$ cat src/rtl/nn_pkg.sv
// Shared definitions for the dense-layer sequencers: datapath widths,
// default accumulator/quantizer sizes, FSM encodings and the quantizer.
package nn_pkg;

  localparam int ACT_W     = 8;
  localparam int W_W       = 8;
  localparam int B_W       = 16;
  localparam int ACC_W_DEF = 23;
  localparam int FRAC_DEF  = 6;
  // Widest accumulator the quantize function accepts.
  localparam int Q_MAX_W   = 64;

  typedef enum logic [2:0] {
    S_IDLE  = 3'd0,
    S_ACC   = 3'd1,
    S_QUANT = 3'd2,
    S_EMIT  = 3'd3,
    S_DONE  = 3'd4
  } state_t;

  // ReLU + round-half-up + saturate to 0..127. The accumulator arrives
  // zero-extended to Q_MAX_W bits; acc_w tells where its sign bit sits.
  // Bit frac+7 is part of the overflow test, so the rounded field can only
  // reach 128 from 127 + round bit, which is clamped back to 127.
  function automatic logic [ACT_W-1:0] q(input logic [Q_MAX_W-1:0] s,
                                         input int acc_w,
                                         input int frac);
    logic [Q_MAX_W-1:0] body;
    logic [Q_MAX_W-1:0] high;
    logic [ACT_W-1:0]   mag;
    logic               rnd;
    logic [ACT_W:0]     sum;
    body = s & ((64'd1 << (acc_w - 1)) - 64'd1);
    high = body >> (frac + ACT_W - 1);
    mag  = ACT_W'(s >> frac);
    if (frac > 0) begin
      rnd = 1'(s >> (frac - 1));
    end else begin
      rnd = 1'b0;
    end
    sum = {1'b0, mag} + {{ACT_W{1'b0}}, rnd};
    if (1'(s >> (acc_w - 1)) == 1'b1) begin
      q = 8'd0;
    end else if (high != 64'd0) begin
      q = 8'd127;
    end else if (sum > 9'd127) begin
      q = 8'd127;
    end else begin
      q = sum[ACT_W-1:0];
    end
  endfunction

endpackage

$ cat src/rtl/nn_quant.sv
// Combinational layer quantizer: signed accumulator in, 8-bit activation out.
// Shared by every layer sequencer that uses the common fixed-point format.
module nn_quant
  import nn_pkg::*;
#(
  parameter int ACC_W = ACC_W_DEF,
  parameter int FRAC  = FRAC_DEF
) (
  input  logic [ACC_W-1:0] acc,
  output logic [7:0]       q_out
);

  logic [Q_MAX_W-1:0] acc_ext_s;

  // Widen the accumulator and apply the shared quantize function.
  always_comb begin
    acc_ext_s            = '0;
    acc_ext_s[ACC_W-1:0] = acc;
    q_out                = q(acc_ext_s, ACC_W, FRAC);
  end

endmodule

$ cat src/rtl/layer_sequencer.sv
// Dense-layer sequencer: one signed 8x8 MAC shared across all OUT_N neurons.
// Each neuron reads IN_N weights and a bias, accumulates, quantizes and
// hands one activation downstream over a valid/ready handshake.
module layer_sequencer
  import nn_pkg::*;
#(
  parameter int IN_N  = 15,
  parameter int OUT_N = 32,
  parameter int ACC_W = ACC_W_DEF,
  parameter int FRAC  = FRAC_DEF,
  localparam int WA_W = (IN_N * OUT_N > 1) ? $clog2(IN_N * OUT_N) : 1,
  localparam int BA_W = (OUT_N > 1) ? $clog2(OUT_N) : 1
) (
  input  logic                  clk,
  input  logic                  reset,
  input  logic                  start,
  input  logic [IN_N*ACT_W-1:0] in_act,
  output logic                  busy,
  output logic                  w_rd_en,
  output logic [WA_W-1:0]       w_addr,
  input  logic [W_W-1:0]        w_data,
  output logic                  b_rd_en,
  output logic [BA_W-1:0]       b_addr,
  input  logic [B_W-1:0]        b_data,
  output logic                  out_valid,
  input  logic                  out_ready,
  output logic [ACT_W-1:0]      out_data,
  output logic [BA_W-1:0]       out_idx,
  output logic                  done
);

  localparam int KW = $clog2(IN_N + 1);

  state_t                  state_r;
  // Latched activations; rotated one element per MAC so element k-1 is
  // always in the low byte, and back in original order after IN_N steps.
  logic [IN_N*ACT_W-1:0]   act_r;
  logic [ACC_W-1:0]        acc_r;
  logic [KW-1:0]           k_r;
  logic [BA_W-1:0]         neuron_r;

  logic signed [15:0]      prod_s;
  logic [ACC_W-1:0]        acc_base_s;
  logic [ACC_W-1:0]        acc_next_s;
  logic [KW-1:0]           k_next_s;
  logic                    rd_more_s;
  logic [ACT_W-1:0]        q_s;

  nn_quant #(
    .ACC_W (ACC_W),
    .FRAC  (FRAC)
  ) u_quant (
    .acc   (acc_r),
    .q_out (q_s)
  );

  // MAC: product of current activation and returning weight, seeded with the bias on step 1.
  always_comb begin
    prod_s = 16'($signed(act_r[ACT_W-1:0])) * 16'($signed(w_data));
    if (k_r == KW'(1'b1)) begin
      acc_base_s = ACC_W'($signed(b_data));
    end else begin
      acc_base_s = acc_r;
    end
    acc_next_s = acc_base_s + ACC_W'(prod_s);
    k_next_s   = k_r + KW'(1'b1);
    rd_more_s  = (k_next_s < KW'(IN_N));
  end

  // Sequencer FSM with all outputs registered.
  always_ff @(posedge clk) begin
    if (!reset) begin
      state_r   <= S_IDLE;
      act_r     <= '0;
      acc_r     <= '0;
      k_r       <= '0;
      neuron_r  <= '0;
      busy      <= 1'b0;
      w_rd_en   <= 1'b0;
      w_addr    <= '0;
      b_rd_en   <= 1'b0;
      b_addr    <= '0;
      out_valid <= 1'b0;
      out_data  <= '0;
      out_idx   <= '0;
      done      <= 1'b0;
    end else begin
      case (state_r)
        S_IDLE: begin
          done <= 1'b0;
          if (start) begin
            act_r    <= in_act;
            neuron_r <= '0;
            k_r      <= '0;
            busy     <= 1'b1;
            w_rd_en  <= 1'b1;
            w_addr   <= '0;
            b_rd_en  <= 1'b1;
            b_addr   <= '0;
            state_r  <= S_ACC;
          end
        end
        S_ACC: begin
          b_rd_en <= 1'b0;
          if (k_r != '0) begin
            acc_r <= acc_next_s;
            act_r <= (IN_N*ACT_W)'({act_r[ACT_W-1:0], act_r} >> ACT_W);
          end
          if (k_r == KW'(IN_N)) begin
            k_r     <= '0;
            w_rd_en <= 1'b0;
            state_r <= S_QUANT;
          end else begin
            k_r     <= k_next_s;
            w_rd_en <= rd_more_s;
            if (rd_more_s) begin
              w_addr <= w_addr + WA_W'(1'b1);
            end
          end
        end
        S_QUANT: begin
          out_data  <= q_s;
          out_idx   <= neuron_r;
          out_valid <= 1'b1;
          state_r   <= S_EMIT;
        end
        S_EMIT: begin
          // Everything holds while stalled; no memory reads are issued.
          if (out_ready) begin
            out_valid <= 1'b0;
            if (neuron_r == BA_W'(OUT_N - 1)) begin
              done    <= 1'b1;
              state_r <= S_DONE;
            end else begin
              neuron_r <= neuron_r + BA_W'(1'b1);
              b_addr   <= neuron_r + BA_W'(1'b1);
              b_rd_en  <= 1'b1;
              w_rd_en  <= 1'b1;
              w_addr   <= w_addr + WA_W'(1'b1);
              k_r      <= '0;
              state_r  <= S_ACC;
            end
          end
        end
        S_DONE: begin
          done    <= 1'b0;
          busy    <= 1'b0;
          state_r <= S_IDLE;
        end
        default: begin
          busy      <= 1'b0;
          w_rd_en   <= 1'b0;
          b_rd_en   <= 1'b0;
          out_valid <= 1'b0;
          done      <= 1'b0;
          state_r   <= S_IDLE;
        end
      endcase
    end
  end

endmodule

$ cat config.mk
export PLATFORM = ihp-sg13g2
export DESIGN_NAME = layer_sequencer
export DESIGN_NICKNAME = d
export VERILOG_FILES = /design/src/rtl/nn_pkg.sv /design/src/rtl/nn_quant.sv /design/src/rtl/layer_sequencer.sv
export SDC_FILE = /design/constraint.sdc
export NUM_CORES = 1
export LEC_CHECK = 0
export BUFFER_PORTS_ARGS = -buffer_cell sg13g2_buf_2
export CORE_MARGIN = 20
export CORE_UTILIZATION = 50
export CTS_CLUSTER_SIZE = 7
export DETAILED_ROUTE_END_ITERATION = 8
export PLACE_DENSITY = 0.7
export SYNTH_ARGS = -nofsm -noshare
export SYNTH_HDL_FRONTEND = slang
export SYNTH_SLANG_ARGS = --single-unit
$ cat constraint.sdc
create_clock -name clk -period 5.7 [get_ports clk]
set_input_delay 0.57 -clock clk [delete_from_list [all_inputs] [get_ports clk]]
set_output_delay 0.57 -clock clk [all_outputs]
set_load 0.05 [all_outputs]
==> metrics.txt, run 1 <==
top layer in use=Metal4; setup slack on the worst flop-to-flop path=1.23 ns; Hold-fix buffers, CTS=0; global-route wire length before repair=89450 um; TAP cells=0; final HPWL from detailed placement=45230 um; run status=complete, but fails checks; post-route cell area=30250 sq um; crit path launch type=flip-flop; most common library cell in the layout ignoring fill and taps=sg13g2_nand2_1; residual overflow from global routing=0; starting utilization of the core area=50.99%; Max Clock Skew=0.01397 ns; most frequent cells in the layout=401 x sg13g2_nand2_1, 239 x sg13g2_nor2_1, 233 x sg13g2_o21ai_1; share of the core filled with cells=57.89%; final setup fails=0; Setup Crit Path Kind=reg -> reg; min-delay worst type=reg -> reg; R2R Path End=acc_r[22]; count of antenna diodes in the layout=0; P_leak=1500 nW; number of sinks on the clock net=181; Final Max Tran Viols=0; pin count of the biggest net entering global routing=17; number of placed cells counting well taps=2420; cells along the critical path=buf_1 > nand2_1 > xnor2_1 > xnor2_1 > xnor2_1 > a21o_1 > o21ai_1 > a221oi_1 > nor3_1 > o21ai_1 > or4_1 > nand4_1 > a221oi_1 > o21ai_1 > and2_1 > xor2_1 > inv_1 > a22oi_1 > nor2_1 > buf_1 > nand3b_1 > a221oi_1 > a21o_2 > a22oi_1; Metal3 wire length=23910 um; floorplan core area=52250 sq um; # nets final=2619; area growth from synthesis to layout=13.55%; Required @ worst endpoint=5.96 ns; count of input and output buffers=178; complex-gate fraction of the synthesized area=16.80%; Final Cycle Share=78.37%; main area contributors after synthesis=sg13g2_dfrbpq_1 33%, sg13g2_nand2_1 11%, sg13g2_o21ai_1 7.9%; clock root buffer master=sg13g2_buf_8; CP Capture Type=flip-flop; post-synthesis register bit count=181; setup ws final=1.233 ns; number of distinct library cell variants in the gate-level netlist after synthesis=40; largest family of logic cells by synthesized area=simple AND/OR/NAND/NOR gates; Largest stage delay, worst path=0.38 ns; Vias/cell=5.829; number of buffers on the longest clock path=3; Metal4 WL post-DR=2202 um; setup fix buffers added after clock tree synthesis=0; endpoints failing hold=0; vertical die dimension=270.8 um; worst-path fanout max=8; number of max-fanout violations in the final report=1; Yosys Warn Count=1; number of global-route vias before repair=14438; simple-gate share of the synthesized area=31.70%; reported max-cap violation count=0; Final Routed Wirelength=56120 um; Peak supply drop=6442 uV; post-synthesis instance area=26640 sq um; synthesized area divided by synthesized cell count=12.62 sq um; Layout Cells excl Fill=2480; fraction of synthesized cell area in xor and xnor cells=7.410%; count of vias placed by the detailed router=14456; Critical Path Slowest Stage Cell=sg13g2_a221oi_1; violated checks=fanout limit; DRC errors left=0; placer congestion estimate=0.5576; Worst Hold Path Cells=2; number of antenna violations at the first check in global routing=0; slew of the pin with the lowest slew margin=0.4182 ns; worst min-delay path startpoint=out_data[0]; Core Rows=60; I/O pin total=180; post-DR wirelength/cell=22.63 um; max_slew headroom=83.32%; fraction of post-synthesis cell area in the top cell type by area=33.28%; post-synthesis cell count=2111; wl on Metal2=30010 um; total global-route track usage=10.01%; die width=270.8 um; multiplexer share of the synthesized area=1.634%; Resized Gates After CTS=0; Total Die Area=73350 sq um; detailed-router iteration count before antenna repair=4; clock-pin slew of the registers on the worst-case setup and hold paths=0.03 ns; fraction of the yosys area taken by sequential cells=33.28%; highest clock rate=223.8 MHz; insertion delay of the later-clocked pin in the worst-skew pair=0.38 ns; remaining number of nets flagged by the antenna check after routing=0; number of DRC markers in iteration 0=810; final period demand of the worst path=4.467 ns; setup repair after global routing missed its margin=false; TritonCTS clock tree=built; main flop type after synthesis=sg13g2_dfrbpq_1; number of buffers created by CTS=49; Power Dens Cells=163.7 nW/um^2; CTS H-Tree Depth=5; pre-CTS setup slack=0.9498 ns; worst reg2reg path depth=24; worst flop-to-flop path startpoint=act_r[1]; cell type contributing the most total cell area after synthesis=sg13g2_dfrbpq_1; total negative slack=0 ns; Worst EP arrival=4.72 ns; share of cells above drive strength 1=9.798%; Cell Area, Placed=28690 sq um; hold path endpoint=out_data[0]
==> final cells by class <==
cell class                 count  area (sq um)
clock inverter                11         59.88
multi-input combinational   1652         15330
timing repair buffer         351          2870
tie                          182          1321
clock buffer                  49          1504
fill                        3030         22000
sequential                   181          8867
inverter                      54         299.4
==> where the power goes <==
group	internal [mW]	total, mW	switching (mW)
clock network	0.839	1.27	0.435
logic	0.673	1.67	0.994
registers	1.93	2.01	0.0756
total	3.45	4.95	1.50
==> worst max-delay path by stage <==
stage / end / slack (ns) / from
2_1_floorplan: acc_r[22] / 1.83 / w_data[7]
3_3_place_gp: acc_r[15] / 1.15 / w_data[2]
3_5_place_dp: acc_r[22] / 0.95 / w_data[1]
4_1_cts: acc_r[22] / 1.28 / act_r[1]
5_1_grt: acc_r[22] / 0.80 / act_r[1]
6_report: acc_r[22] / 1.23 / act_r[1]
==> metrics by stage <==
| stage | hold WS [ns] | total power, mW |
|---|---|---|
| finish | 0.2958 | 4.953 |
| global route | 0.3072 | 5.238 |
| CTS | 0.2931 | 4.958 |
| detailed placement | 0.2856 | 3.674 |
| global placement | 0.2845 | 3.633 |
| floorplan | 0.2732 | 3.399 |
==> worst max-delay path: cells and delay by family, from the launching register on <==
family                    cells  cell delay (ns)
DFF                           1             0.27
AOI/OAI and AO/OA            10             1.80
and+or+nand+nor               7             1.09
xor gates and xnor gates      4             0.69
buffers and inverters         3             0.49
==> registers in the layout (all words and copies together) (netlist names) <==
signal     flops
neuron_r       5
out_data       7
w_addr         9
done           1
acc_r         23
out_idx        5
k_r            4
w_rd_en        1
busy           1
b_rd_en        1
state_r        3
out_valid      1
act_r        120
==> cells in the mapped netlist, drive strengths merged, types with 8 or more instances <==
library cell / instances
nand2: 402
nor2: 241
o21ai: 233
buf: 222
dfrbpq: 181
nand3: 156
a21oi: 142
xnor2: 102
inv: 54
and2: 48
nor3: 37
nand2b: 36
xor2: 34
a21o: 31
or2: 29
a221oi: 28
nand4: 26
mux2: 24
a22oi: 22
nor2b: 20
nor4: 12
and3: 10
nand3b: 8
==> routing by layer <==
layer / up-vias / track usage, %
Metal5: - / 0
Metal4: 0 / 0.6017
Metal3: 349 / 15.40
Metal2: 6406 / 25.14
Metal1: 7701 / -
==> logic make-up (layout without fill, tap and decap cells) <==
kind of cell | count (synthesis) | count (layout)
AOI/OAI and AO/OA | 456 | 456
xor gates and xnor gates | 136 | 136
buffers and inverters | 276 | 465
DFF | 181 | 181
muxes | 24 | 24
other | 2 | 182
and+or+nand+nor | 1036 | 1036
Power figures use the tool's default switching activity.
==> run 2, diff against run 1 <==
==> constraint.sdc (replaced) <==
create_clock -name clk -period 4.7 [get_ports clk]
set_input_delay 0.47 -clock clk [delete_from_list [all_inputs] [get_ports clk]]
set_output_delay 0.47 -clock clk [all_outputs]
set_load 0.05 [all_outputs]
==> metrics.txt, run 2 (synthesis gave the netlist of run 1 again) <==
TritonCTS clock tree=built; remaining number of nets flagged by the antenna check after routing=0 (unchanged); number of global-route vias before repair=14251 (-1.3%); Hold-fix buffers, CTS=0 (unchanged); starting utilization of the core area=50.99% (unchanged); Worst EP arrival=4.53 ns (-0.19 ns); setup repair after global routing missed its margin=false; final HPWL from detailed placement=45080 um (-0.32%); Required @ worst endpoint=4.95 ns (-1.01 ns); Metal3 demand-to-capacity share in global routing=15.14% (-0.26 points); detailed-router iteration count before antenna repair=5 (+1); reported max-cap violation count=0 (unchanged); residual overflow from global routing=0 (unchanged); Largest stage delay, worst path=0.31 ns (-0.07 ns); Final Routed Wirelength=55620 um (-0.89%); Final Max Tran Viols=0 (unchanged); most frequent cells in the layout=401 x sg13g2_nand2_1, 239 x sg13g2_nor2_1, 233 x sg13g2_o21ai_1; Final Cycle Share=91.14% (+13 points); Vias/cell=5.837 (+0.13%); min-delay worst type=reg -> reg; number of sinks on the clock net=181 (unchanged); CP Capture Type=flip-flop; Metal4 demand-to-capacity share in global routing=0.1298% (-0.47 points); Cell Area, Placed=28740 sq um (+0.18%); Peak supply drop=3696 uV (-43%); Resized Gates After CTS=0 (unchanged); Metal3 wire length=23530 um (-1.6%); Power Dens Cells=198.1 nW/um^2 (+21%); number of antenna violations at the first check in global routing=0 (unchanged); share of the core filled with cells=57.99% (+0.10 points); placer congestion estimate=0.5612 (+0.65%); pin count of the biggest net entering global routing=17 (unchanged); final setup fails=0 (unchanged); total negative slack=0 ns (unchanged); clock-pin slew of the registers on the worst-case setup and hold paths=0.03 ns (about the same); Total Die Area=73350 sq um (unchanged); post-DR wirelength/cell=22.36 um (-1.2%); clock root buffer master=sg13g2_buf_8; insertion delay of the later-clocked pin in the worst-skew pair=0.38 ns (about the same); run status=complete, but fails checks; fraction of Metal2 tracks used by global routing=25.43% (+0.29 points); CP most frequent cell=sg13g2_o21ai_1; Metal4 WL post-DR=2104 um (-4.5%); Critical Path Slowest Stage Cell=sg13g2_a221oi_1; CTS H-Tree Depth=5 (unchanged); crit path launch type=flip-flop; die width=270.8 um (unchanged); number of max-fanout violations in the final report=1 (unchanged); number of buffers on the longest clock path=3 (unchanged); Largest regs=act_r: 120 flops, acc_r: 23 flops, w_addr: 9 flops; count of antenna diodes in the layout=0 (unchanged); Setup Crit Path Kind=reg -> reg; wl on Metal2=29930 um (-0.27%); count of input and output buffers=178 (unchanged); total global-route track usage=9.901% (-0.11 points); violated checks=fanout limit; flip-flop count of the largest register, all copies and words added=120 (unchanged); global-route wire length before repair=88360 um (-1.2%); endpoints failing hold=0 (unchanged); post-route cell area=30300 sq um (+0.17%); setup fix buffers added after clock tree synthesis=0 (unchanged); Max Clock Skew=0.01288 ns (-0.001088 ns); Core Rows=60 (unchanged); slew of the pin with the lowest slew margin=0.4039 ns (-0.01428 ns); area growth from synthesis to layout=13.74%; # nets final=2626 (+0.27%); count of vias placed by the detailed router=14516 (+0.42%); sum of internal, switching and leakage power=6.004 mW (+21%); fill cell count=3037 (+0.23%); floorplan core area=52250 sq um (unchanged); DRC errors left=0 (unchanged); highest clock rate=233.4 MHz (+4.3%); most common library cell in the layout ignoring fill and taps=sg13g2_nand2_1; P_leak=1492 nW (-0.52%); share of cells above drive strength 1=9.811% (+0.013 points); most heavily used metal layer in global routing=Metal2; TAP cells=0 (unchanged); number of DRC markers in iteration 0=781 (-3.6%); number of buffers created by CTS=49 (unchanged); final period demand of the worst path=4.284 ns (-0.1837 ns); worst-path fanout max=8 (unchanged); max_slew headroom=83.89% (+0.57 points); I/O pin total=180 (unchanged); register with the most flip-flops=act_r; vertical die dimension=270.8 um (unchanged)
## run 2: cell count changes in the layout (fill, tap and decap cells not counted)
cell,previous run,this run
sg13g2_buf_1,173,179
sg13g2_buf_2,178,179
## run 2: power breakdown
group | switching, mW | internal, mW
Sequential | 0.0905 | 2.35
Clock | 0.525 | 1.02
Combinational | 1.20 | 0.818
Total | 1.82 | 4.18
## run 2: final cells by class
type	count	area, sq um	area share, %
Clock inverter	11	59.88	0.1976
Sequential cell	181	8867	29.26
Timing Repair Buffer	358	2923	9.646
Clock buffer	49	1504	4.963
Tie cell	182	1321	4.359
Inverter	54	299.4	0.9879
Multi-Input combinational cell	1652	15330	50.59
## run 2: metrics by stage
stage	hold WS, ns	instances	setup slack [ns]
floorplan	0.2732	2291	0.9331
global placement	0.2834	2427	0.3844
detailed placement	0.2870	2427	0.1941
CTS	0.2701	2487	0.5341
global route	0.2851	2487	0.01275
finish	0.2953	2487	0.4163
## run 2: final timing paths
kind	from	to	slack (ns)	depth (start not counted)
hold / removal	acc_r[8]	acc_r[8]	0.30	2
hold reg to reg	acc_r[8]	acc_r[8]	0.30	2
setup / recovery	act_r[2]	acc_r[19]	0.42	25
setup reg to reg	act_r[2]	acc_r[19]	0.42	25
## run 2: worst max-delay path, delay by kind of cell (launching register included)
kind	cells	cell delay [ns]
AO/OA/AOI/OAI	11	1.44
AND/OR/NAND/NOR	6	1.11
XOR/XNOR	4	0.70
buffers and inverters	4	0.65
flip-flops	1	0.27
## run 2: metal layers
metal   vias to the layer above  part of all wire (%)
Metal1                     7720                     -
Metal2                     6392                    54
Metal3                      398                    42
Metal4                        6                   3.8
Metal5                        -                  0.11
==> run 3, diff against run 2 <==
--- a/config.mk
+++ b/config.mk
@@ -6,11 +6,14 @@
 export NUM_CORES = 1
 export LEC_CHECK = 0
 export BUFFER_PORTS_ARGS = -buffer_cell sg13g2_buf_2
+export CELL_PAD_IN_SITES_DETAIL_PLACEMENT = 1
+export CELL_PAD_IN_SITES_GLOBAL_PLACEMENT = 2
 export CORE_MARGIN = 20
-export CORE_UTILIZATION = 50
+export CORE_UTILIZATION = 37
 export CTS_CLUSTER_SIZE = 7
 export DETAILED_ROUTE_END_ITERATION = 8
-export PLACE_DENSITY = 0.7
+export PLACE_DENSITY_LB_ADDON = 0.1
 export SYNTH_ARGS = -nofsm -noshare
 export SYNTH_HDL_FRONTEND = slang
 export SYNTH_SLANG_ARGS = --single-unit
+export TNS_END_PERCENT = 100
==> metrics.txt, run 3 (synthesis gave the netlist of run 1 again) <==
run status=complete, but fails checks; violated checks=fanout limit; wl on Metal2=34990 um (+17%); final period demand of the worst path=4.135 ns (-0.1482 ns); final setup fails=0 (unchanged); Sequential cell area=8867 sq um (unchanged); insertion delay of the later-clocked pin in the worst-skew pair=0.39 ns (about the same); count of vias placed by the detailed router=14415 (-0.70%); starting utilization of the core area=37.59% (-13 points); total negative slack=0 ns (unchanged); Required @ worst endpoint=4.96 ns (about the same); endpoints failing hold=0 (unchanged); number of global-route vias before repair=15657 (+9.9%); reported max-cap violation count=0 (unchanged); number of DRC markers in iteration 0=602 (-23%); number of sinks on the clock net=181 (unchanged); crit path launch type=flip-flop; I/O pin total=180 (unchanged); remaining number of nets flagged by the antenna check after routing=0 (unchanged); floorplan core area=70870 sq um (+36%); Worst EP arrival=4.39 ns (-0.14 ns); Power Dens Cells=199.8 nW/um^2 (+0.83%); placer congestion estimate=0.5317 (-5.3%); CTS H-Tree Depth=5 (unchanged); Largest regs=act_r: 120 flops, acc_r: 23 flops, w_addr: 9 flops; count of input and output buffers=178 (unchanged); min-delay worst type=reg -> reg; Setup Crit Path Kind=reg -> reg; number of placed cells counting well taps=2433 (+0.25%); residual overflow from global routing=0 (unchanged); TAP cells=0 (unchanged); total global-route track usage=8.877% (-1.0 points); slew of the pin with the lowest slew margin=0.4489 ns (+0.04503 ns); fill cell count=5345 (+76%); setup repair after global routing missed its margin=false; Final Max Tran Viols=0 (unchanged); share of cells above drive strength 1=9.936% (+0.12 points); DRC errors left=0 (unchanged); number of buffers on the longest clock path=3 (unchanged); detailed-router iteration count before antenna repair=5 (unchanged); Total Die Area=95070 sq um (+30%); global-route wire length before repair=101600 um (+15%); CP Capture Type=flip-flop; Core Rows=70 (+17%); number of max-fanout violations in the final report=1 (unchanged); register with the most flip-flops=act_r; area taken by multi-input logic gates=15330 sq um (about the same); Hold-fix buffers, CTS=0 (unchanged); clock-pin slew of the registers on the worst-case setup and hold paths=0.03 ns (about the same); flip-flop count of the largest register, all copies and words added=120 (unchanged); post-DR wirelength/cell=25.74 um (+15%); P_leak=2410 nW (+61%); Vias/cell=5.775 (-1.1%); final HPWL from detailed placement=52760 um (+17%); Layout Cells excl Fill=2496 (+0.36%); area growth from synthesis to layout=14.06%; count of antenna diodes in the layout=0 (unchanged); most frequent cells in the layout=401 x sg13g2_nand2_1, 238 x sg13g2_nor2_1, 233 x sg13g2_o21ai_1; worst-path fanout max=8 (unchanged); Max Clock Skew=0.01311 ns (+0.0002298 ns); Metal4 WL post-DR=1323 um (-37%); TritonCTS clock tree=built; top layer in use=Metal4; Final Cycle Share=87.99% (-3.2 points); share of the core filled with cells=42.88% (-15 points); max_slew headroom=82.10% (-1.8 points); number of antenna violations at the first check in global routing=0 (unchanged); highest clock rate=241.8 MHz (+3.6%); Peak supply drop=3488 uV (-5.6%); clock root buffer master=sg13g2_buf_8; die width=308.3 um (+14%); vertical die dimension=308.3 um (+14%); number of buffers created by CTS=49 (unchanged); Final Routed Wirelength=64250 um (+16%); most common library cell in the layout ignoring fill and taps=sg13g2_nand2_1; pin count of the biggest net entering global routing=17 (unchanged); # nets final=2635 (+0.34%); Metal3 wire length=27940 um (+19%)
## run 3: cell types whose count changed in the layout (fill, tap and decap cells not counted)
cell,delta
sg13g2_buf_1,+6
sg13g2_buf_4,+2
sg13g2_nor2_2,+1
sg13g2_buf_2,+1
sg13g2_nor2_1,-1
## run 3: cell type report
cell class / instances / share of cell area, %
Multi-Input combinational cell: 1652 / 50.46
Sequential cell: 181 / 29.18
Timing Repair Buffer: 367 / 9.887
Clock buffer: 49 / 4.950
Tie cell: 182 / 4.347
Inverter: 54 / 0.9851
Clock inverter: 11 / 0.1970
## run 3: timing repair
action / 4_1_cts / 5_1_grt
setup endpoints to repair: 0 / 7
setup buffers: 0 / 3
resized for setup: 0 / 1
## run 3: worst max-delay path, stage by stage (launching register included)
cell and delay (ns):
sg13g2_dfrbpq_1 0.26, sg13g2_buf_1 0.20, sg13g2_nand2_1 0.22, sg13g2_and2_1 0.13, sg13g2_o21ai_1 0.18, sg13g2_xnor2_1 0.17, sg13g2_xnor2_1 0.19, sg13g2_xnor2_1 0.15
sg13g2_a221oi_1 0.20, sg13g2_buf_1 0.17, sg13g2_o21ai_1 0.10, sg13g2_o21ai_1 0.09, sg13g2_or4_1 0.14, sg13g2_nand4_1 0.11, sg13g2_buf_4 0.12, sg13g2_a221oi_1 0.15
sg13g2_buf_2 0.13, sg13g2_o21ai_1 0.06, sg13g2_and2_1 0.12, sg13g2_xor2_1 0.13, sg13g2_inv_1 0.09, sg13g2_a22oi_1 0.13, sg13g2_nor2_2 0.20, sg13g2_buf_1 0.14
sg13g2_nor2_2 0.07, sg13g2_a221oi_1 0.19, sg13g2_o21ai_1 0.09, sg13g2_a21oi_1 0.09
## run 3: path summary, 6_finish.rpt
check	startpoint	endpoint	slack (ns)	cells after the start
min reg2reg	w_rd_en	w_rd_en	0.29	2
max	act_r[2]	acc_r[17]	0.56	27
max reg2reg	act_r[2]	acc_r[17]	0.56	27
min	w_rd_en	w_rd_en	0.29	2
## run 3: per-layer routing
layer / vias to the layer above / global-route usage [%]
Metal1: 7730 / -
Metal2: 6531 / 21.97
Metal3: 154 / 14.12
Metal4: 0 / 0.2161
Metal5: - / 0
## run 3: stage by stage
step / total power [mW] / instance area, sq um / hold slack [ns] / setup WS (ns)
after global placement: 4.485 / 28790 / 0.2834 / 0.2062
after floorplan: 4.122 / 27950 / 0.2732 / 0.9331
after CTS: 6.103 / 30350 / 0.2916 / 0.2402
after detailed placement: 4.540 / 28790 / 0.2810 / 0.04627
after global routing: 6.456 / 30390 / 0.2644 / 0.04126
final: 6.071 / 30390 / 0.2871 / 0.5645
## run 3: power by group
group / switching (mW) / total [mW] / internal (mW)
sequential: 0.0944 / 2.44 / 2.35
combinational: 1.26 / 2.08 / 0.827
clock: 0.525 / 1.55 / 1.02
total: 1.88 / 6.07 / 4.19
